`config.mk`:
```
export PLATFORM = asap7
export DESIGN_NAME = branch_history_ctrl_flat
export DESIGN_NICKNAME = d
export VERILOG_FILES = /design/src/rtl/branch_history_ctrl_pkg.sv /design/src/rtl/branch_history_ctrl_if.sv /design/src/rtl/branch_history_ctrl_fifo.sv /design/src/rtl/branch_history_ctrl.sv /design/src/flat_wrapper.sv
export SDC_FILE = /design/constraint.sdc
export NUM_CORES = 1
export LEC_CHECK = 0
export BUFFER_PORTS_ARGS = -buffer_cell BUFx2_ASAP7_75t_R
export CORE_MARGIN = 3
export CORE_UTILIZATION = 43
export CORNER = WC
export CTS_BUF_LIST = BUFx8_ASAP7_75t_R BUFx16f_ASAP7_75t_R
export CTS_CLUSTER_SIZE = 30
export DETAILED_ROUTE_END_ITERATION = 7
export GPL_ROUTABILITY_DRIVEN = 1
export REMOVE_ABC_BUFFERS = 1
export SYNTH_ARGS = -nofsm -noshare
export SYNTH_HDL_FRONTEND = slang
export SYNTH_SLANG_ARGS = --single-unit
export TNS_END_PERCENT = 1
```
`constraint.sdc`:
```
# times in ps, capacitances in fF
create_clock -name clk -period 499 [get_ports clk]
set_input_delay 0 -clock clk [delete_from_list [all_inputs] [get_ports clk]]
set_output_delay 0 -clock clk [all_outputs]
set_load 1 [all_outputs]
```
`src/rtl/branch_history_ctrl_pkg.sv`:
```
// Shared constants and types for the gshare global-history controller.
package branch_history_ctrl_pkg;
  localparam int PC_WIDTH        = 32;
  localparam int PC_ALIGN        = 2;
  localparam int GHR_WIDTH_DEF   = 8;
  localparam int QUEUE_DEPTH_DEF = 4;

  // Outcome of the resolve port on a given edge
  typedef enum logic [1:0] {
    RES_IDLE = 2'd0,
    RES_HIT  = 2'd1,
    RES_MISS = 2'd2
  } res_kind_e;
endpackage

```
`src/rtl/branch_history_ctrl_if.sv`:
```
// Prediction/resolve/training bundle between fetch, decode and the history controller.
interface branch_history_ctrl_if #(
  parameter int GHR_WIDTH = 8
);
  import branch_history_ctrl_pkg::*;

  logic                 pred_valid;
  logic [PC_WIDTH-1:0]  pred_pc;
  logic                 pred_taken;
  logic                 pred_ready;
  logic [GHR_WIDTH-1:0] index;
  logic                 res_valid;
  logic                 res_taken;
  logic                 flush;
  logic                 is_last_branch;
  logic                 is_last_taken;
  logic [GHR_WIDTH-1:0] last_index;
  logic                 mispredict;

  modport master (
    output pred_valid, pred_pc, pred_taken, res_valid, res_taken, flush,
    input  pred_ready, index, is_last_branch, is_last_taken, last_index, mispredict
  );

  modport slave (
    input  pred_valid, pred_pc, pred_taken, res_valid, res_taken, flush,
    output pred_ready, index, is_last_branch, is_last_taken, last_index, mispredict
  );
endinterface

```
`src/rtl/branch_history_ctrl_fifo.sv`:
```
// history_fifo: ring buffer of in-flight predictions; clear wins over push, pop still advances head.
module history_fifo #(
  parameter int WIDTH = 9,
  parameter int DEPTH = 4
) (
  input  logic             clk,
  input  logic             rst,
  input  logic             push,
  input  logic [WIDTH-1:0] push_data,
  input  logic             pop,
  input  logic             clear,
  output logic             full,
  output logic             empty,
  output logic [WIDTH-1:0] head_data
);
  localparam int PW = $clog2(DEPTH);

  logic [WIDTH-1:0] mem [DEPTH];
  logic [PW-1:0]    head, tail, head_nxt;
  logic [PW:0]      cnt;
  logic             push_ok, pop_ok;

  assign full      = (cnt == (PW+1)'(DEPTH));
  assign empty     = (cnt == '0);
  assign pop_ok    = pop && !empty;
  assign push_ok   = push && !full && !clear;
  assign head_nxt  = head + PW'(pop_ok);
  assign head_data = mem[head];

  always_ff @(posedge clk) begin
    if (!rst) begin
      head <= '0;
      tail <= '0;
      cnt  <= '0;
    end else begin
      head <= head_nxt;
      if (clear) begin
        // collapse onto the post-pop head so the next push lands at the new head
        tail <= head_nxt;
        cnt  <= '0;
      end else begin
        tail <= tail + PW'(push_ok);
        cnt  <= cnt + (PW+1)'(push_ok) - (PW+1)'(pop_ok);
      end
    end
  end

  always_ff @(posedge clk) begin
    if (push_ok) mem[tail] <= push_data;
  end
endmodule

```
`src/rtl/branch_history_ctrl.sv`:
```
// gshare history owner: index hash, in-flight prediction queue, training outputs, GHR repair.
module branch_history_ctrl
  import branch_history_ctrl_pkg::*;
#(
  parameter int GHR_WIDTH   = GHR_WIDTH_DEF,
  parameter int QUEUE_DEPTH = QUEUE_DEPTH_DEF
) (
  input logic                    clk,
  input logic                    rst,
  branch_history_ctrl_if.slave   bh
);
  localparam int EW = GHR_WIDTH + 1;

  logic [GHR_WIDTH-1:0] ghr_spec, ghr_commit, ghr_commit_nxt;
  logic [GHR_WIDTH-1:0] idx;
  logic [EW-1:0]        head_data;
  logic                 q_full, q_empty;
  logic                 push, clear;
  res_kind_e            res_kind;

  logic                 lb_q, lt_q, mp_q;
  logic [GHR_WIDTH-1:0] li_q;
  logic                 unused_pc;

  assign unused_pc = ^{bh.pred_pc[PC_WIDTH-1:GHR_WIDTH+PC_ALIGN], bh.pred_pc[PC_ALIGN-1:0]};

  assign idx           = bh.pred_pc[GHR_WIDTH+PC_ALIGN-1:PC_ALIGN] ^ ghr_spec;
  assign bh.index      = idx;
  assign bh.pred_ready = !q_full;

  always_comb begin
    res_kind = RES_IDLE;
    if (bh.res_valid && !q_empty)
      res_kind = (bh.res_taken != head_data[0]) ? RES_MISS : RES_HIT;
  end

  assign ghr_commit_nxt = (res_kind != RES_IDLE) ? {ghr_commit[GHR_WIDTH-2:0], bh.res_taken}
                                                 : ghr_commit;
  assign clear = (res_kind == RES_MISS) || bh.flush;
  assign push  = bh.pred_valid && !q_full && !clear;

  history_fifo #(.WIDTH(EW), .DEPTH(QUEUE_DEPTH)) u_fifo (
    .clk       (clk),
    .rst       (rst),
    .push      (push),
    .push_data ({idx, bh.pred_taken}),
    .pop       (res_kind != RES_IDLE),
    .clear     (clear),
    .full      (q_full),
    .empty     (q_empty),
    .head_data (head_data)
  );

  // On a mispredict the post-update commit history already ends in the actual outcome
  always_ff @(posedge clk) begin
    if (!rst) begin
      ghr_spec   <= '0;
      ghr_commit <= '0;
    end else begin
      ghr_commit <= ghr_commit_nxt;
      if (clear)     ghr_spec <= ghr_commit_nxt;
      else if (push) ghr_spec <= {ghr_spec[GHR_WIDTH-2:0], bh.pred_taken};
    end
  end

  always_ff @(posedge clk) begin
    if (!rst) begin
      lb_q <= 1'b0;
      lt_q <= 1'b0;
      li_q <= '0;
      mp_q <= 1'b0;
    end else begin
      lb_q <= (res_kind != RES_IDLE);
      if (res_kind != RES_IDLE) begin
        lt_q <= bh.res_taken;
        li_q <= head_data[EW-1:1];
        mp_q <= (res_kind == RES_MISS);
      end
    end
  end

  assign bh.is_last_branch = lb_q;
  assign bh.is_last_taken  = lt_q;
  assign bh.last_index     = li_q;
  assign bh.mispredict     = mp_q;
endmodule

```
`src/flat_wrapper.sv`:
```
// flat-port wrapper written by rule: the top's interface ports become plain ports
module branch_history_ctrl_flat import branch_history_ctrl_pkg::*;
#(
  parameter int GHR_WIDTH   = GHR_WIDTH_DEF,
  parameter int QUEUE_DEPTH = QUEUE_DEPTH_DEF
)
  (clk, rst, bh_pred_valid, bh_pred_pc, bh_pred_taken, bh_res_valid, bh_res_taken, bh_flush, bh_pred_ready, bh_index, bh_is_last_branch, bh_is_last_taken, bh_last_index, bh_mispredict);
  branch_history_ctrl_if #(.GHR_WIDTH(GHR_WIDTH)) bh_i ();
  input logic clk;
  input logic rst;
  input wire logic [$bits(bh_i.pred_valid)-1:0] bh_pred_valid;
  input wire logic [$bits(bh_i.pred_pc)-1:0] bh_pred_pc;
  input wire logic [$bits(bh_i.pred_taken)-1:0] bh_pred_taken;
  input wire logic [$bits(bh_i.res_valid)-1:0] bh_res_valid;
  input wire logic [$bits(bh_i.res_taken)-1:0] bh_res_taken;
  input wire logic [$bits(bh_i.flush)-1:0] bh_flush;
  output wire logic [$bits(bh_i.pred_ready)-1:0] bh_pred_ready;
  output wire logic [$bits(bh_i.index)-1:0] bh_index;
  output wire logic [$bits(bh_i.is_last_branch)-1:0] bh_is_last_branch;
  output wire logic [$bits(bh_i.is_last_taken)-1:0] bh_is_last_taken;
  output wire logic [$bits(bh_i.last_index)-1:0] bh_last_index;
  output wire logic [$bits(bh_i.mispredict)-1:0] bh_mispredict;
  assign bh_i.pred_valid = bh_pred_valid;
  assign bh_i.pred_pc = bh_pred_pc;
  assign bh_i.pred_taken = bh_pred_taken;
  assign bh_i.res_valid = bh_res_valid;
  assign bh_i.res_taken = bh_res_taken;
  assign bh_i.flush = bh_flush;
  assign bh_pred_ready = bh_i.pred_ready;
  assign bh_index = bh_i.index;
  assign bh_is_last_branch = bh_i.is_last_branch;
  assign bh_is_last_taken = bh_i.is_last_taken;
  assign bh_last_index = bh_i.last_index;
  assign bh_mispredict = bh_i.mispredict;
  branch_history_ctrl #(.GHR_WIDTH(GHR_WIDTH), .QUEUE_DEPTH(QUEUE_DEPTH)) u_core (.clk(clk), .rst(rst), .bh(bh_i));
endmodule
```
`asap7_excerpts/config.mk`:
```
# Some lines of asap7/config.mk
# The design's config.mk overrides what is set with ?=.
export DONT_USE_CELLS          = *x1p*_ASAP7* *xp*_ASAP7*
export DONT_USE_CELLS          += SDF* ICG*
export IO_PLACER_H             ?= M4
export IO_PLACER_V             ?= M5
export PLACE_DENSITY ?= 0.60
export MIN_ROUTING_LAYER       ?= M2
export MIN_CLK_ROUTING_LAYER   ?= M4
export MAX_ROUTING_LAYER       ?= M7
```
`asap7_excerpts/tech.lef`:
```
# Some lines of asap7/lef/asap7_tech_1x_201209.lef
LAYER M2
  TYPE ROUTING ;
  DIRECTION HORIZONTAL ;
  WIDTH 0.018 ;
  PITCH 0.045 0.036 ;
END M2
LAYER M3
  TYPE ROUTING ;
  DIRECTION VERTICAL ;
  PITCH 0.036 ;
  WIDTH 0.018 ;
END M3
LAYER M4
  TYPE ROUTING ;
  DIRECTION HORIZONTAL ;
  PITCH 0.048 ;
  WIDTH 0.024 ;
END M4
LAYER M5
  TYPE ROUTING ;
  DIRECTION VERTICAL ;
  PITCH 0.048 ;
  WIDTH 0.024 ;
END M5
LAYER M6
  TYPE ROUTING ;
  DIRECTION HORIZONTAL ;
  PITCH 0.064 ;
  WIDTH 0.032 ;
END M6
LAYER M7
  TYPE ROUTING ;
  DIRECTION VERTICAL ;
  PITCH 0.064 ;
  WIDTH 0.032 ;
  TYPE ROUTING ;
  DIRECTION VERTICAL ;
END M7
# Some lines of asap7/lef/asap7sc7p5t_28_R_1x_220121a.lef
SITE asap7sc7p5t
  CLASS CORE ;
  SIZE 0.054 BY 0.270 ;
END asap7sc7p5t
```
`asap7_excerpts/setRC.tcl`:
```
# Some lines of asap7/setRC.tcl
# kohm/um and fF/um, for estimates until the routed wires are extracted.
set_layer_rc -layer M2 -resistance 4.62311E-02 -capacitance 1.84542E-01
set_layer_rc -layer M3 -resistance 3.63251E-02 -capacitance 1.53955E-01
set_layer_rc -layer M4 -resistance 2.03083E-02 -capacitance 1.89434E-01
set_layer_rc -layer M5 -resistance 1.93005E-02 -capacitance 1.71593E-01
set_layer_rc -layer M6 -resistance 1.18619E-02 -capacitance 1.76146E-01
set_layer_rc -layer M7 -resistance 1.25311E-02 -capacitance 1.47030E-01
set_wire_rc -signal -resistance 3.23151E-02 -capacitance 1.73323E-01
set_wire_rc -clock -resistance 5.13971E-02 -capacitance 1.44549E-01
```
`asap7_excerpts/cells.lib`:
```
/* Parts of the Liberty data used for synthesis and timing (excerpt, values as in the source). It
   holds, for a selection of cell families, the type with the most total area after synthesis of the
   first run. It also covers part of the worst setup path after synthesis of the first run. Delay
   tables are given for some arcs of that path, cut to the rows and columns near its slews and
   loads. Of an arc's conditions, only those that set its delay on the path are kept. Units and
   nominal conditions, the same in each file, are given once. Other cells, attributes and tables are
   omitted. */
/* asap7/lib/NLDM/asap7sc7p5t_AO_RVT_SS_nldm_211120.lib.gz */
library (asap7sc7p5t_AO_RVT_SS_nldm_211120) {
  delay_model : table_lookup;
  capacitive_load_unit (1,ff);
  leakage_power_unit : "1pW";
  time_unit : "1ps";
  voltage_unit : "1V";
  nom_temperature : 100;
  nom_voltage : 0.63;
  operating_conditions (PVT_0P63V_100C) {
    process : 1;
    temperature : 100;
    voltage : 0.63;
  }
  cell (AO21x1_ASAP7_75t_R) {
    area : 0.08748;
    leakage_power () {
      value : 1595.57;
    }
    pin (Y) {
      direction : output;
      function : "(A1 * A2) + (B)";
    }
    pin (A1) {
      direction : input;
      capacitance : 0.514506;
      rise_capacitance : 0.514506;
      fall_capacitance : 0.50706;
    }
    pin (A2) {
      direction : input;
      capacitance : 0.528252;
      rise_capacitance : 0.528014;
      fall_capacitance : 0.528252;
    }
    pin (B) {
      direction : input;
      capacitance : 0.529141;
      rise_capacitance : 0.525341;
      fall_capacitance : 0.529141;
    }
  }
}
/* asap7/lib/NLDM/asap7sc7p5t_INVBUF_RVT_SS_nldm_220122.lib.gz */
library (asap7sc7p5t_INVBUF_RVT_SS_nldm_211120) {
  lu_table_template (delay_template_7x7_x1) {
    variable_1 : input_net_transition;
    variable_2 : total_output_net_capacitance;
  }
  cell (BUFx2_ASAP7_75t_R) {
    area : 0.0729;
    pin (Y) {
      direction : output;
      function : "A";
      timing () {
        related_pin : "A";
        timing_sense : positive_unate;
        timing_type : combinational;
        cell_rise (delay_template_7x7_x1) {
          index_1 ("40, 80, 160");
          index_2 ("1.44, 2.88, 5.76");
          values ( \
            "36.702, 41.9959, 51.6744", \
            "46.8935, 52.3365, 62.1418", \
            "60.9308, 66.7068, 76.5867" \
          );
        }
      }
    }
    pin (A) {
      direction : input;
      capacitance : 0.5065;
      rise_capacitance : 0.5065;
      fall_capacitance : 0.506375;
    }
  }
  cell (BUFx6f_ASAP7_75t_R) {
    area : 0.1458;
    pin (Y) {
      direction : output;
      function : "A";
      timing () {
        related_pin : "A";
        timing_sense : positive_unate;
        timing_type : combinational;
        cell_fall (delay_template_7x7_x1) {
          index_1 ("10, 20");
          index_2 ("2.88, 5.76, 11.52, 23.04");
          values ( \
            "25.3251, 28.6431, 34.2268, 44.2316", \
            "28.8082, 32.1925, 37.8381, 47.8333" \
          );
        }
      }
    }
    pin (A) {
      direction : input;
      capacitance : 1.11924;
      rise_capacitance : 1.11924;
      fall_capacitance : 1.11802;
    }
  }
  cell (INVx1_ASAP7_75t_R) {
    area : 0.04374;
    leakage_power () {
      value : 707.158;
    }
    pin (Y) {
      direction : output;
      function : "!A";
    }
    pin (A) {
      direction : input;
      capacitance : 0.578766;
      rise_capacitance : 0.578766;
      fall_capacitance : 0.578112;
    }
  }
}
/* asap7/lib/NLDM/asap7sc7p5t_OA_RVT_SS_nldm_211120.lib.gz */
library (asap7sc7p5t_OA_RVT_SS_nldm_211120) {
  lu_table_template (delay_template_7x7_x1) {
    variable_1 : input_net_transition;
    variable_2 : total_output_net_capacitance;
  }
  cell (OA211x2_ASAP7_75t_R) {
    area : 0.11664;
    leakage_power () {
      value : 2244.72;
    }
    pin (Y) {
      direction : output;
      function : "(A1 * B * C) + (A2 * B * C)";
    }
    pin (A1) {
      direction : input;
      capacitance : 0.452518;
      rise_capacitance : 0.450054;
      fall_capacitance : 0.452518;
    }
    pin (A2) {
      direction : input;
      capacitance : 0.481403;
      rise_capacitance : 0.481403;
      fall_capacitance : 0.480953;
    }
    pin (B) {
      direction : input;
      capacitance : 0.364942;
      rise_capacitance : 0.364942;
      fall_capacitance : 0.359935;
    }
    pin (C) {
      direction : input;
      capacitance : 0.375156;
      rise_capacitance : 0.375156;
      fall_capacitance : 0.368269;
    }
  }
  cell (OA21x2_ASAP7_75t_R) {
    area : 0.10206;
    pin (Y) {
      direction : output;
      function : "(A1 * B) + (A2 * B)";
      timing () {
        related_pin : "A2";
        timing_sense : positive_unate;
        timing_type : combinational;
        cell_rise (delay_template_7x7_x1) {
          index_1 ("40, 80, 160");
          index_2 ("1.44, 2.88");
          values ( \
            "40.7443, 46.4653", \
            "50.5105, 56.3339", \
            "64.0367, 69.9439" \
          );
        }
      }
    }
    pin (A1) {
      direction : input;
      capacitance : 0.513005;
      rise_capacitance : 0.508331;
      fall_capacitance : 0.513005;
    }
    pin (A2) {
      direction : input;
      capacitance : 0.542924;
      rise_capacitance : 0.542924;
      fall_capacitance : 0.542145;
    }
    pin (B) {
      direction : input;
      capacitance : 0.531608;
      rise_capacitance : 0.531608;
      fall_capacitance : 0.525547;
    }
  }
  cell (OAI21x1_ASAP7_75t_R) {
    area : 0.11664;
    pin (Y) {
      direction : output;
      function : "(!A1 * !A2) + (!B)";
      timing () {
        related_pin : "B";
        timing_sense : negative_unate;
        timing_type : combinational;
        when : "(!A1 * A2)";
        cell_fall (delay_template_7x7_x1) {
          index_1 ("20, 40");
          index_2 ("2.88, 5.76");
          values ( \
            "26.0018, 38.6751", \
            "32.918, 45.6785" \
          );
        }
      }
    }
    pin (A1) {
      direction : input;
      capacitance : 1.02824;
      rise_capacitance : 1.02824;
      fall_capacitance : 1.01848;
    }
    pin (A2) {
      direction : input;
      capacitance : 0.874367;
      rise_capacitance : 0.874367;
      fall_capacitance : 0.872499;
    }
    pin (B) {
      direction : input;
      capacitance : 1.16756;
      rise_capacitance : 1.16664;
      fall_capacitance : 1.16756;
    }
  }
}
/* asap7/lib/NLDM/asap7sc7p5t_SEQ_RVT_SS_nldm_220123.lib */
library (asap7sc7p5t_SEQ_RVT_SS_nldm_220123) {
  lu_table_template (delay_template_7x7) {
    variable_1 : input_net_transition;
    variable_2 : total_output_net_capacitance;
  }
  cell (DFFHQNx1_ASAP7_75t_R) {
    area : 0.2916;
    leakage_power () {
      value : 3148.24;
    }
    pin (QN) {
      direction : output;
      function : "IQN";
      timing () {
        related_pin : "CLK";
        timing_sense : non_unate;
        timing_type : rising_edge;
        cell_fall (delay_template_7x7) {
          index_1 ("5, 10, 20");
          index_2 ("1.44, 2.88, 5.76");
          values ( \
            "77.2515, 90.3294, 109.369", \
            "79.0601, 92.1511, 111.196", \
            "82.6789, 95.7604, 114.813" \
          );
        }
      }
    }
    pin (CLK) {
      direction : input;
      capacitance : 0.446638;
      rise_capacitance : 0.446567;
      fall_capacitance : 0.446638;
    }
    pin (D) {
      direction : input;
      capacitance : 0.524726;
      rise_capacitance : 0.524726;
      fall_capacitance : 0.518657;
    }
    ff (IQN,IQNN) {
      clocked_on : "CLK";
      next_state : "!D";
    }
  }
}
/* asap7/lib/NLDM/asap7sc7p5t_SIMPLE_RVT_SS_nldm_211120.lib.gz */
library (asap7sc7p5t_SIMPLE_RVT_SS_nldm_211120) {
  lu_table_template (delay_template_7x7_x1) {
    variable_1 : input_net_transition;
    variable_2 : total_output_net_capacitance;
  }
  cell (AND3x1_ASAP7_75t_R) {
    area : 0.08748;
    leakage_power () {
      value : 1507.8;
    }
    pin (Y) {
      direction : output;
      function : "(A * B * C)";
      timing () {
        related_pin : "C";
        timing_sense : positive_unate;
        timing_type : combinational;
        cell_rise (delay_template_7x7_x1) {
          index_1 ("40, 80");
          index_2 ("0.72, 1.44, 2.88, 5.76");
          values ( \
            "41.2338, 47.1267, 57.3482, 76.3289", \
            "47.3412, 53.3992, 63.8947, 83.0765" \
          );
        }
      }
    }
    pin (A) {
      direction : input;
      capacitance : 0.548668;
      rise_capacitance : 0.547046;
      fall_capacitance : 0.548668;
    }
    pin (B) {
      direction : input;
      capacitance : 0.511133;
      rise_capacitance : 0.511133;
      fall_capacitance : 0.501984;
    }
    pin (C) {
      direction : input;
      capacitance : 0.510343;
      rise_capacitance : 0.510343;
      fall_capacitance : 0.499426;
    }
  }
  cell (NAND3x1_ASAP7_75t_R) {
    area : 0.16038;
    pin (Y) {
      direction : output;
      function : "(!A) + (!B) + (!C)";
      timing () {
        related_pin : "B";
        timing_sense : negative_unate;
        timing_type : combinational;
        cell_rise (delay_template_7x7_x1) {
          index_1 ("40, 80");
          index_2 ("0.72, 1.44");
          values ( \
            "29.8894, 35.0387", \
            "40.4237, 47.2895" \
          );
        }
      }
    }
    pin (A) {
      direction : input;
      capacitance : 1.2053;
      rise_capacitance : 1.2042;
      fall_capacitance : 1.2053;
    }
    pin (B) {
      direction : input;
      capacitance : 1.17111;
      rise_capacitance : 1.17111;
      fall_capacitance : 1.12726;
    }
    pin (C) {
      direction : input;
      capacitance : 1.11928;
      rise_capacitance : 1.11928;
      fall_capacitance : 1.06684;
    }
  }
}
```
==> Yosys cells after proc, flatten, opt, wreduce, memory -nomap -nowiden <==
Memory sizes are Yosys's and may differ from the RTL's. A register that Yosys moved wholly into a read port is not among the register bits.
Index checks and enable logic that the tools add are counted.
{ "op_classes": {"muxes": 9, "shifts": 0, "n_eq_ne": 3, "multipliers": 0, "n_div": 0, "order_cmp": 0, "bitwise_logic": 2, "reduce_logical": 14, "add_sub_neg": 4} }
{ "ops": {"columns": ["op", "n"], "rows": [
  ["8-bit two-way mux", 3],
  ["2-bit two-way mux", 4],
  ["8-bit XOR", 1],
  ["1-bit logical AND", 6],
  ["2-bit by 1-bit adder with 2-bit output", 2],
  ["2-bit nonzero test", 2],
  ["3-bit by 1-bit adder with 3-bit output", 1],
  ["3-bit equality test, second input constant", 1],
  ["1-bit logical NOT", 3],
  ["3-bit logical NOT", 1],
  ["3-bit by 1-bit subtractor with 3-bit output", 1],
  ["2-bit equality test, second input constant", 1],
  ["1-bit two-way mux", 2],
  ["2-bit OR reduction", 1],
  ["1-bit logical OR", 1],
  ["1-bit != test", 1],
  ["1-bit inverter", 1]
]} }
{ "totals": {"rom_bits": 0, "inputBits": 39, "elab_cells": 42, "memories": 1, "ram_bits": 36, "register_bits": 34, "latch_bits": 0} }
{ "memory_table": {"columns": ["name", "depth", "width", "read_ports", "rd_clocked_by_memory_dff", "write_ports", "line", "rtl"], "rows": [
  ["u_core.u_fifo.mem", 4, 9, 1, 1, 1, "branch_history_ctrl_fifo.sv:18", "logic [WIDTH-1:0] mem [DEPTH];"]
]} }

==> Logic depth before layout (Yosys ltp) <==
Gate-level depths: netlist of the first run.
{ "depth": {"ltp_word": 12, "mapped_depth": 8} }

==> Hierarchy <==
A second synthesis of the first run with hierarchy kept.
{ "unflattened": {"cells_unflattened": 431, "hier_area_um2": 51.963} }
{ "by_module_without_submodules": {"columns": ["module", "n_inst", "cells_per_inst", "seq_area_each_um2", "area_per_inst_um2"], "rows": [
  ["history_fifo", 1, 264, 12.539, 31.245],
  ["branch_history_ctrl", 1, 167, 7.873, 20.718]
]} }

==> Worst setup path before layout of the first run <==
No wires, ideal clock.
{ "synth_path": {"kind": "register to register", "startpoint": "register u_core.u_fifo.cnt[1]", "endpoint": "memory u_core.u_fifo.mem[1][0]", "path_buffers": 2, "required_time_ps": 470.4, "stages_incl_launch_ff": 9, "arrival_ps": 427.3, "setup_slack_ps": 43.1, "cell_sequence": "DFFHQNx1 NAND3x1 BUFx2 AND3x1 OAI21x1 AND4x2 BUFx6f NAND2x2 OA21x2"} }
{ "synth_between": {"elab_chain_len": 12, "word_cells_on_any_way": 15} }
{ "synth_lines": {"columns": ["element", "line", "rtl"], "rows": [
  ["start: declaration", "branch_history_ctrl_fifo.sv:20", "logic [PW:0] cnt;"],
  ["start signal: assignment", "branch_history_ctrl_fifo.sv:43", "cnt <= cnt + (PW+1)'(push_ok) - (PW+1)'(pop_ok);"],
  ["3-bit logical NOT", "branch_history_ctrl_fifo.sv:24", "assign empty = (cnt == '0);"],
  ["1-bit logical NOT", "branch_history_ctrl.sv:33", "if (bh.res_valid && !q_empty)"],
  ["1-bit logical AND", "branch_history_ctrl.sv:33", null],
  ["2-bit two-way mux", "branch_history_ctrl.sv:33", null],
  ["2-bit equality test", "branch_history_ctrl.sv:39", "assign clear = (res_kind == RES_MISS) || bh.flush;"],
  ["1-bit logical OR", "branch_history_ctrl.sv:39", null],
  ["1-bit logical NOT", "branch_history_ctrl_fifo.sv:26, branch_history_ctrl.sv:40", null],
  ["1-bit logical AND", "branch_history_ctrl.sv:40", "assign push = bh.pred_valid && !q_full && !clear;"],
  ["1-bit logical AND", "branch_history_ctrl_fifo.sv:26", "assign push_ok = push && !full && !clear;"],
  ["1-bit logical AND (*)", "branch_history_ctrl_fifo.sv:26", null],
  ["1-bit two-way mux (*)", "branch_history_ctrl_fifo.sv:49", "if (push_ok) mem[tail] <= push_data;"],
  ["1-bit two-way mux (not written as such) (*)", "branch_history_ctrl_fifo.sv:49", null],
  ["end: declaration", "branch_history_ctrl_fifo.sv:18", null]
]} }
Mark *: on every way between the ends. The rest lies on a longest branch, timed or not.

==> Use of the excerpt's cells after synthesis of the first run <==
{ "synth_cells_by_type": {"columns": ["cell_type", "n", "total_area_um2"], "rows": [
  ["DFFHQNx1", 70, 20.412],
  ["OA211x2", 41, 4.782],
  ["AND3x1", 41, 3.587],
  ["AO21x1", 37, 3.237],
  ["INVx1", 58, 2.537],
  ["BUFx2", 34, 2.479],
  ["OA21x2", 10, 1.021],
  ["BUFx6f", 3, 0.437],
  ["OAI21x1", 3, 0.350],
  ["NAND3x1", 1, 0.160],
  ["other types (19)", 107, 11.620],
  ["total", 405, 50.622]
]} }

==> Worst setup path after synthesis of the first run, arc by arc <==
No wires, ideal clock.
{ "synth_path_start": {"kind": "register to register", "launch_clk_at_ps": 0.0} }
{ "synth_path_arcs": {"columns": ["cell_type", "pins", "edges", "input_slew_ps", "fanout", "output_load_fF", "cell_delay_ps"], "rows": [
  ["DFFHQNx1", "CLK -> QN", "rise -> fall", 0.0, 5, 4.24, 97.5],
  ["NAND3x1", "B -> Y", "fall -> rise", 67.6, 2, 1.43, 43.4],
  ["BUFx2", "A -> Y", "rise -> rise", 49.1, 10, 5.21, 52.2],
  ["AND3x1", "C -> Y", "rise -> rise", 43.0, 2, 1.65, 49.1],
  ["OAI21x1", "B -> Y", "rise -> fall", 33.1, 5, 3.16, 31.7],
  ["AND4x2", "B -> Y", "fall -> fall", 39.9, 2, 1.62, 38.3],
  ["BUFx6f", "A -> Y", "fall -> fall", 15.5, 10, 7.84, 32.6],
  ["NAND2x2", "B -> Y", "fall -> rise", 20.4, 9, 7.63, 38.3],
  ["OA21x2", "A2 -> Y", "rise -> rise", 68.8, 1, 0.52, 44.1]
]} }
{ "synth_path_end": {"arrival_ps": 427.3, "required_time_ps": 470.4, "setup_slack_ps": 43.1} }

==> run_results.csv, run 1 <==
group,metric,value,unit
floorplan,top_level_ports,59,
floorplan,fp.dieW,16.9,microns
setup_path,crit_start,"u_core.u_fifo.head[0]",
power,combPwrFrac,21.4,%
logic_synthesis,synthCells,405,
final_layout,multi_input_area,24.7,sq um
logic_synthesis,async_reset_ff_share,0,%
logic_synthesis,synth_warnings,1,
final_layout,diodes,0,
logic_synthesis,ys.flop_type,"DFFHQNx1",
power,p_switching,0.0983,mW
routing,vias,3455,
place,dp_hpwl,728,microns
grt,grt-ovfl-total,0,
routing,wire_per_inst,2.05,microns
logic_synthesis,ys_seq_area_share,40.3,%
clock_network,cts_buffers,9,
setup_path,worstSetupPathType,"reg -> reg",
sta,worstMarginPinSlew,213,ps
logic_synthesis,synth_comb_area_leader,"compound AO/OA/AOI/OAI gates",
clock_network,cts_sinks,70,
sta,period_share,97.0,%
setup_path,cp.arrival,538,ps
logic_synthesis,yosys.area.top_type,"DFFHQNx1",
power,p_per_area,6680,nW/um^2
sta,setup_viol,0,
logic_synthesis,synth_area,50.6,sq um
routing,vias_per_cell,6.68,
floorplan,start_util,44.5,%
final_layout,area_growth,11.3,%
power,total_leakage_power,689,nW
routing,routed_wl,1060,microns
sta,slew_viol_final,0,
sta,hold_viol,0,
final_layout,layout_common_cells,"DFFHQNx1 (69), INVx1 (61), BUFx2 (51)",
place,port_buffers,34,
logic_synthesis,synth_top_area_share,40.3,%
grt,grt_first_pass_wirelength,1630,microns
floorplan,core,114,sq um
logic_synthesis,synth-xor-area-share,4.44,%
place,gp_congestion,0.525,
final_layout,register_area,20.4,sq um
clock_network,cts_root_buf,"BUFx8",
logic_synthesis,yosysUniqueCellTypes,29,
power,p_int,0.278,mW
final_layout,fin_area,56.4,sq um
sta,skew,5.04,ps
grt,grt_max_degree,31,
floorplan,dieArea,284,sq um
grt,grt_use_total,4.53,%
final_layout,fillCellCount,634,
routing,ant_nets,0,
setup_path,r2r-start,"u_core.u_fifo.head[0]",
logic_synthesis,avgSynthCellArea,0.125,sq um
clock_network,clkTransAtPathRegs,24,ps
flow_run,drv_cap,0,
clock_network,cts_buffer_depth,2,
setup_path,startpoint_type,"flop",
place,place_area,53.5,sq um
final_layout,layout.nets,473,
place,dpl.cell_count,494,
routing,drt_pre_antenna_iters,3,
setup_path,worstPathRequired,553,ps
logic_synthesis,synth_fa_ha_area_share,0,%
routing,dr.first_iter.drc_count,62,
logic_synthesis,yosys.area_share.simple,19.8,%
floorplan,fp.dieH,16.9,microns
power,p_total,0.377,mW
power,clkPwrFrac,28.6,%
clock_network,post_cts_resized,0,
setup_path,end_kind,"flop",
final_layout,instances_no_fill,517,
clock_network,tritoncts,"done",
power,power_frac_seq,50.0,%
sta,maxSlewHeadroom,33.5,%
hold_path,worstHoldStart,"bh_res_valid",
logic_synthesis,ys_ff_latch,70,
sta,fmax,2070,MHz
routing,drc,0,
final_layout,drive_above_1_share,35.5,%
logic_synthesis,yosys-top-cells-area,"DFFHQNx1 (40%), OA211x2 (9.4%), AND3x1 (7.1%)",
sta,finalCriticalPeriod,484,ps
clock_network,htree_num_levels,3,
final_layout,layout_commonest_cell,"DFFHQNx1",
sta,rsz0062_at_grt,"no",
grt,grt_pass1_vias,3206,
setup_path,worstPathMaxFanout,20,
power,vdd_drop_max,0.00312,V
run_status,status,"complete, no violations",
logic_synthesis,synth-compound-area-share,24.5,%
hold_path,hp-class,"in -> reg",
floorplan,core.rowCount,39,
power,p_sw_share,26.1,%
clock_network,clock_latency,76,ps
[synth_stat cells, drive strengths merged (2+ instances only)]
| library cell | n |
|---|---|
| AND2 | 10 |
| AND3 | 41 |
| AND4 | 4 |
| AO21 | 38 |
| AO32 | 4 |
| AOI21 | 18 |
| BUF | 38 |
| DFFHQN | 70 |
| INV | 58 |
| NAND2 | 32 |
| NOR2 | 5 |
| OA21 | 10 |
| OA211 | 41 |
| OAI21 | 3 |
| OR2 | 4 |
| OR3 | 8 |
| OR4 | 2 |
| XNOR2 | 5 |
| XOR2 | 9 |
[area by class of cell]
type,count,share of cell area (%)
multi-input cells,239,43.8
flip-flops and latches,70,36.2
repair buffers,56,7.53
inverters,58,4.50
well taps,78,4.04
clock buffers,10,3.36
clock inverters,6,0.569
[timing repair]
item,4_1_cts,5_1_grt
setup endpoints to repair,0,19
hold buffers,4,0
setup buffers,0,3
endpoints found under the hold margin,6,0
[per-stage QoR]
stage	TNS, ps	setup slack (ps)	hold WS (ps)	utilization (%)
5_1_grt	0	0.847	2.14	49.6
3_3_place_gp	0	15.0	52.6	47.1
4_1_cts	0	12.5	1.63	49.3
3_5_place_dp	0	11.0	53.3	47.1
6_report	0	15.0	4.22	49.6
2_1_floorplan	-5561	-150	2.86	-
[worst paths after layout]
check	slack, ps	to	cells past startpoint
setup / recovery	15	u_core.u_fifo.mem[2][8]	7
hold / removal	4	u_core.bh.is_last_branch	3
setup reg to reg	15	u_core.u_fifo.mem[2][8]	7
hold reg to reg	77	u_core.ghr_commit[0]	1
[per-layer routing]
| metal | GRT usage (%) | wire length (microns) | vias up | part of all wire (%) |
|---|---|---|---|---|
| M7 | 0 | 0 | - | 0 |
| M6 | 0 | 0 | 0 | 0 |
| M5 | 1.97 | 47 | 0 | 4.4 |
| M4 | 1.55 | 80 | 34 | 7.5 |
| M3 | 8.28 | 485 | 138 | 46 |
| M2 | 10.3 | 447 | 1870 | 42 |
| M1 | - | - | 1413 | - |
[worst max-delay path: stages (launching register included)]
cell and delay, ps:
DFFHQNx1 101, INVx1 25, OA211x2 69, OR4x1 77, AND4x1 38, BUFx5 52
NAND2x2 52, AO21x1 43
[power by group through the flow]
stage	logic (mW)	registers (mW)	clock network, mW
floorplan	0.0633	0.193	0
detailed placement	0.0794	0.193	0
CTS	0.0803	0.189	0.110
global placement	0.0790	0.193	0
finish	0.0805	0.188	0.108
global route	0.0855	0.190	0.114
[sequential cells by signal, summed over array words and instances (netlist names)]
signal and flops:
u_core.u_fifo.mem 36, u_core.bh.is_last_taken 1, u_core.bh.last_index 8, u_core.ghr_commit 8, u_core.ghr_spec 8, u_core.u_fifo.tail 2, u_core.bh.is_last_branch 1, u_core.bh.mispredict 1
u_core.u_fifo.head 2, u_core.u_fifo.cnt 3
[cell families after synthesis]
kind of cell / Yosys count
AOI/OAI and AO/OA: 116
xor gates and xnor gates: 14
buffers and inverters: 96
DFF: 70
and+or+nand+nor: 109
Power figures use the tool's default switching activity.
==> run 2, diff against run 1 <==
--- a/config.mk
+++ b/config.mk
@@ -6,6 +6,7 @@
 export NUM_CORES = 1
 export LEC_CHECK = 0
 export BUFFER_PORTS_ARGS = -buffer_cell BUFx2_ASAP7_75t_R
+export CORE_ASPECT_RATIO = 2
 export CORE_MARGIN = 3
 export CORE_UTILIZATION = 43
 export CORNER = WC
==> run 2 against run 1 <==
Via count is 1.2% lower; utilization up 0.97 points; final area is 1.4% higher; cell count is 5.4% higher; worst hold slack better by 1.8 ps; sequential power is essentially flat; register-to-register slack better by 4 ps; sequential share of layout area fell by 0.49 points.
==> run_results.csv, run 2 (synthesis gave the netlist of run 1 again) <==
group,metric,value,unit
clock_network,tritoncts,"done",
floorplan,core.rowCount,55,
routing,dr_wl_m3,584,microns
setup_path,cp_common_cell,"OA21x2",
setup_path,crit_chain,"BUFx2 -> NAND2x1 -> OA21x2 -> AND2x2 -> AND4x2 -> NAND2x2 -> OA21x2",
clock_network,cts_root_buf,"BUFx8",
setup_path,slowest_delay,107,ps
sta,slew_viol_final,0,
clock_network,cts_setup_buffers,0,
floorplan,top_level_ports,59,
floorplan,fp.dieW,13.7,microns
setup_path,crit_slowest_cell,"AND4x2",
place,gp_congestion,0.523,
setup_path,cp.depth,7,
hold_path,holdPathStages,3,
final_layout,diodes,0,
sta,finalCriticalPeriod,480,ps
routing,dr.first_iter.drc_count,93,
flow_run,drv_cap,0,
sta,skew,4.29,ps
clock_network,post_cts_resized,0,
routing,wl_m4,96,microns
routing,ant_nets,0,
sta,setup_slack,18.6,ps
sta,worstMarginPinSlew,210,ps
setup_path,rr_worst_depth,7,
final_layout,layout_commonest_cell,"DFFHQNx1",
setup_path,startpoint_type,"flop",
final_layout,largest_reg_flops,36,
floorplan,core,113,sq um
grt,grt-ovfl-total,0,
power,p_per_area,6770,nW/um^2
sta,setup_tns,0,ps
final_layout,layout.nets,470,
setup_path,cp.arrival,551,ps
setup_path,critical_path.top_delay_family,"simple AND/OR/NAND/NOR gates",
power,total_leakage_power,686,nW
sta,rsz0062_at_grt,"no",
routing,drc,0,
final_layout,final_core_util,50.5,%
routing,vias,3413,
clock_network,postCtsHoldBufs,4,
sta,hold_viol,0,
sta,fmax,2080,MHz
routing,wire_per_inst,1.95,microns
power,p_total,0.387,mW
sta,period_share,96.3,%
setup_path,worstPathMaxFanout,20,
run_status,status,"complete, no violations",
place,port_buffers,34,
place,dp_hpwl,802,microns
clock_network,cts_buffer_depth,2,
grt,grt_pass1_vias,3245,
clock_network,clkTransAtPathRegs,22,ps
clock_network,cts_buffers,9,
setup_path,worstSetupPathType,"reg -> reg",
routing,drt_pre_antenna_iters,4,
floorplan,start_util,44.8,%
sta,maxSlewHeadroom,34.4,%
final_layout,area_growth,12.9,%
grt,grt_first_pass_wirelength,1670,microns
setup_path,r2r_setup_slack,19,ps
routing,vias_per_cell,6.26,
place,place_ws,15.5,ps
grt,grt_max_degree,34,
final_layout,layout_common_cells,"DFFHQNx1 (69), INVx1 (58), BUFx2 (52)",
routing,wirelength_m2,338,microns
final_layout,top_register,"u_core.u_fifo.mem",
sta,setup_viol,0,
floorplan,dieArea,292,sq um
final_layout,drive_above_1_share,35.6,%
hold_path,hp-class,"in -> reg",
routing,routed_wl,1060,microns
setup_path,worstPathRequired,570,ps
grt,grt_use_total,4.54,%
clock_network,cts_sinks,70,
setup_path,critPathBufInv,1,
setup_path,end_kind,"flop",
floorplan,fp.dieH,21.3,microns
clock_network,clock_latency,76,ps
power,vdd_drop_max,0.00151,V
clock_network,htree_num_levels,3,
run 2: cell count changes in the layout (fill, tap and decap cells not counted):
cell / previous run / this run
INVx1: 61 / 58
BUFx2: 51 / 52
BUFx8: 9 / 11
BUFx5: 1 / 0
BUFx3: 3 / 1
INVx3: 1 / 0
BUFx6f: 1 / 0
INVx2: 2 / 3
run 2: layout make-up:
class / instances / area, sq um
clock buffers: 12 / 2.25
multi-input cells: 239 / 24.7
repair buffers: 53 / 3.88
inverters: 58 / 2.54
fillers: 625 / 55.9
flip-flops and latches: 70 / 20.4
clock inverters: 3 / 0.175
well taps: 110 / 3.21
run 2: final timing paths:
| kind | start | end |
|---|---|---|
| worst max register to register | u_core.u_fifo.cnt[1] | u_core.u_fifo.mem[1][0] |
| worst max-delay path | u_core.u_fifo.cnt[1] | u_core.u_fifo.mem[1][0] |
| worst min-delay path | bh_res_valid | u_core.bh.is_last_branch |
| worst min register to register | u_core.ghr_commit[0] | u_core.ghr_commit[0] |
run 2: tightest hold or removal path: stages:
cell    delay (ps)
BUFx2           23
BUFx2           44
AND3x1          32
run 2: power by group:
part	internal, mW	switching [mW]	total [mW]
combinational	0.0424	0.0376	0.0804
sequential	0.174	0.0146	0.189
clock	0.0700	0.0473	0.117
run 2: routing by layer:
layer / track usage, % / vias to the layer above
M1: - / 1406
M2: 7.82 / 1823
M3: 10.3 / 149
M4: 2.11 / 33
M5: 1.66 / 2
M6: 0 / 0
M7: 0 / -
run 2: metrics by stage:
stage	hold WS, ps	instance area, sq um	cells
2_1_floorplan	2.86	47.6	367
3_3_place_gp	54.0	54.4	526
3_5_place_dp	53.9	54.4	526
4_1_cts	3.89	57.1	545
5_1_grt	5.03	57.1	545
6_report	5.99	57.1	545
==> run 3, diff against run 2 <==
--- a/config.mk
+++ b/config.mk
@@ -5,6 +5,7 @@
 export SDC_FILE = /design/constraint.sdc
 export NUM_CORES = 1
 export LEC_CHECK = 0
+export ABC_AREA = 1
 export BUFFER_PORTS_ARGS = -buffer_cell BUFx2_ASAP7_75t_R
 export CORE_ASPECT_RATIO = 2
 export CORE_MARGIN = 3
==> run 3 against run 2 <==
Worst setup slack improved by 4.6 ps; worst hold slack lost 3.9 ps; clock-buffer cell count unchanged; sequential power about the same; via count shrank 7.1%; clock power is 4% lower; first-iteration DRC count shrank 45%; global-route usage shrank 0.25 points; non-clock buffer count increased by 8; total power hardly changed; utilization increased by 1.4 points.
==> run_results.csv, run 3 <==
group,metric,value,unit
final_layout,drive_above_1_share,26.3,%
grt,grtUsagem2,7.40,%
grt,grt_max_degree,23,
sta,worstMarginPinSlew,154,ps
sta,maxSlewHeadroom,51.9,%
clock_network,clock_latency,75,ps
logic_synthesis,yosys.area.top_type,"DFFHQNx1",
place,place_area,55.6,sq um
routing,drc,0,
sta,skew,3.94,ps
clock_network,clkTransAtPathRegs,23,ps
setup_path,end_kind,"flop",
final_layout,final_core_util,51.9,%
logic_synthesis,synth_area,50.4,sq um
final_layout,largest_reg_flops,36,
logic_synthesis,synthCells,401,
place,port_buffers,34,
power,vdd_drop_max,0.00132,V
floorplan,core.rowCount,55,
hold_path,hp-class,"in -> reg",
sta,setup_slack,23.2,ps
setup_path,r2r_setup_slack,23,ps
setup_path,crit_slowest_cell,"DFFHQNx1",
final_layout,multi_input_area,24.6,sq um
final_layout,diodes,0,
power,p_total,0.387,mW
grt,m4_usage,1.66,%
logic_synthesis,async_reset_ff_share,0,%
setup_path,worstReg2RegEnd,"u_core.ghr_spec[6]",
setup_path,startpoint_type,"flop",
setup_path,crit_start,"u_core.u_fifo.head[0]",
floorplan,start_util,44.6,%
routing,drt_pre_antenna_iters,3,
final_layout,instances_no_fill,570,
sta,fmax,2100,MHz
sta,hold_viol,0,
clock_network,cts_buffers,9,
grt,grt_first_pass_wirelength,1570,microns
logic_synthesis,ys.flop_type,"DFFHQNx1",
routing,dr.first_iter.drc_count,51,
grt,gr-usage-m3,9.85,%
logic_synthesis,yosysUniqueCellTypes,26,
run_status,status,"complete, no violations",
setup_path,cp_common_cell,"NOR2x1",
sta,rsz0062_at_grt,"yes",
logic_synthesis,synth_common_cells,"INVx1 (73), DFFHQNx1 (70), OAI21x1 (47), AO21x1 (45), NAND2x1 (42)",
floorplan,core,113,sq um
sta,setup_viol,0,
setup_path,worstPathRequired,555,ps
routing,vias_per_cell,5.56,
grt,grt-ovfl-total,0,
flow_run,drv_cap,0,
clock_network,post_cts_resized,0,
power,total_leakage_power,714,nW
floorplan,dieArea,291,sq um
routing,vias,3170,
sta,finalCriticalPeriod,476,ps
sta,whs,2.10,ps
grt,grt_pass1_vias,3175,
logic_synthesis,ys_seq_area_share,40.5,%
routing,routed_wl,984,microns
place,place_ws,3.75,ps
place,gp_congestion,0.529,
sta,setup_tns,0,ps
sta,slew_viol_final,0,
place,dpl.cell_count,545,
clock_network,htree_num_levels,3,
floorplan,top_level_ports,59,
final_layout,register_area,20.4,sq um
routing,wire_per_inst,1.73,microns
setup_path,endpoint,"u_core.ghr_spec[6]",
logic_synthesis,synth_top_area_share,40.5,%
sta,period_share,95.4,%
setup_path,rr_worst_depth,12,
routing,ant_nets,0,
logic_synthesis,yosys-top-cells-area,"DFFHQNx1 (40%), OAI21x1 (11%), AO21x1 (7.8%)",
grt,grt_use_total,4.29,%
final_layout,fin_area,58.7,sq um
final_layout,area_growth,16.4,%
floorplan,fp.dieW,13.7,microns
logic_synthesis,synth_warnings,1,
final_layout,layout.nets,494,
final_layout,top_register,"u_core.u_fifo.mem",
grt,busiest_layer,"M3",
setup_path,crit_chain,"INVx2 -> NOR2x1 -> NOR2x1 -> NOR2x1 -> NOR2x1 -> OAI21x1 -> BUFx3 -> NOR2x1 -> INVx1 -> BUFx2 -> OAI22x1 -> OA21x2",
clock_network,cts_root_buf,"BUFx8",
clock_network,tritoncts,"done",
logic_synthesis,ys_ff_latch,70,
setup_path,worstPathMaxFanout,7,
final_layout,layout_commonest_cell,"INVx1",
place,dp_hpwl,757,microns
logic_synthesis,avgSynthCellArea,0.126,sq um
final_layout,fillCellCount,659,
setup_path,worstSetupPathType,"reg -> reg",
power,p_per_area,6590,nW/um^2
setup_path,r2r-start,"u_core.u_fifo.head[0]",
final_layout,layout_common_cells,"INVx1 (74), DFFHQNx1 (70), BUFx2 (53)",
setup_path,cp.arrival,532,ps
clock_network,cts_sinks,70,
clock_network,cts_buffer_depth,2,
floorplan,fp.dieH,21.3,microns
logic_synthesis,synth_most_common_cell,"INVx1",
setup_path,slowest_delay,106,ps
## run 3: where the power goes
group          internal [mW]  total, mW  switching, mW
combinational         0.0392     0.0836         0.0439
sequential             0.176      0.191         0.0155
clock                 0.0654      0.112         0.0465
total                  0.280      0.387          0.106
## run 3: cells by family (layout without fill, tap and decap cells)
logic type / Yosys count / after routing / synth area share (%)
simple gates: 101 / 101 / 18.3
compound gates: 125 / 125 / 27.0
xor+xnor: 11 / 11 / 3.50
buf+inv: 94 / 153 / 10.8
flops: 70 / 70 / 40.5
## run 3: area by class of cell
class / count / area share (%)
timing repair buffer: 61 / 8.17
clock inverter: 4 / 0.422
clock buffer: 12 / 3.57
inverter: 76 / 5.73
sequential: 70 / 34.8
tap: 110 / 5.46
multi-input combinational: 237 / 41.9
## run 3: how the worst min path moves through the flow
stage / cells after the start / slack (ps) / start / endpoint
floorplan: 1 / 5 / rst / u_core.ghr_spec[0]
global placement: 3 / 42 / bh_pred_taken / u_core.u_fifo.mem[1][0]
detailed placement: 3 / 43 / bh_pred_taken / u_core.u_fifo.mem[1][0]
CTS: 4 / 1 / bh_pred_pc[9] / u_core.u_fifo.mem[1][8]
global route: 4 / 1 / bh_pred_pc[9] / u_core.u_fifo.mem[1][8]
finish: 4 / 2 / bh_pred_pc[9] / u_core.u_fifo.mem[1][8]
## run 3: worst max-delay path, delay by kind of cell (launching register included)
family,cells,cell delay (ps)
compound gates,3,83
buf+inv,4,136
simple gates,5,129
flops,1,106
## run 3: metal layers
layer	routed length (microns)	vias to the layer above
M7	0	-
M6	0	0
M5	41	0
M4	65	29
M3	546	87
M2	330	1678
M1	-	1376
## run 3: repair_timing
item	CTS	global route
setup buffers	3	2
pin swaps	1	2
hold buffers	4	0
endpoints found under the hold margin	16	0
gates cloned	0	0
setup endpoints to repair	8	28
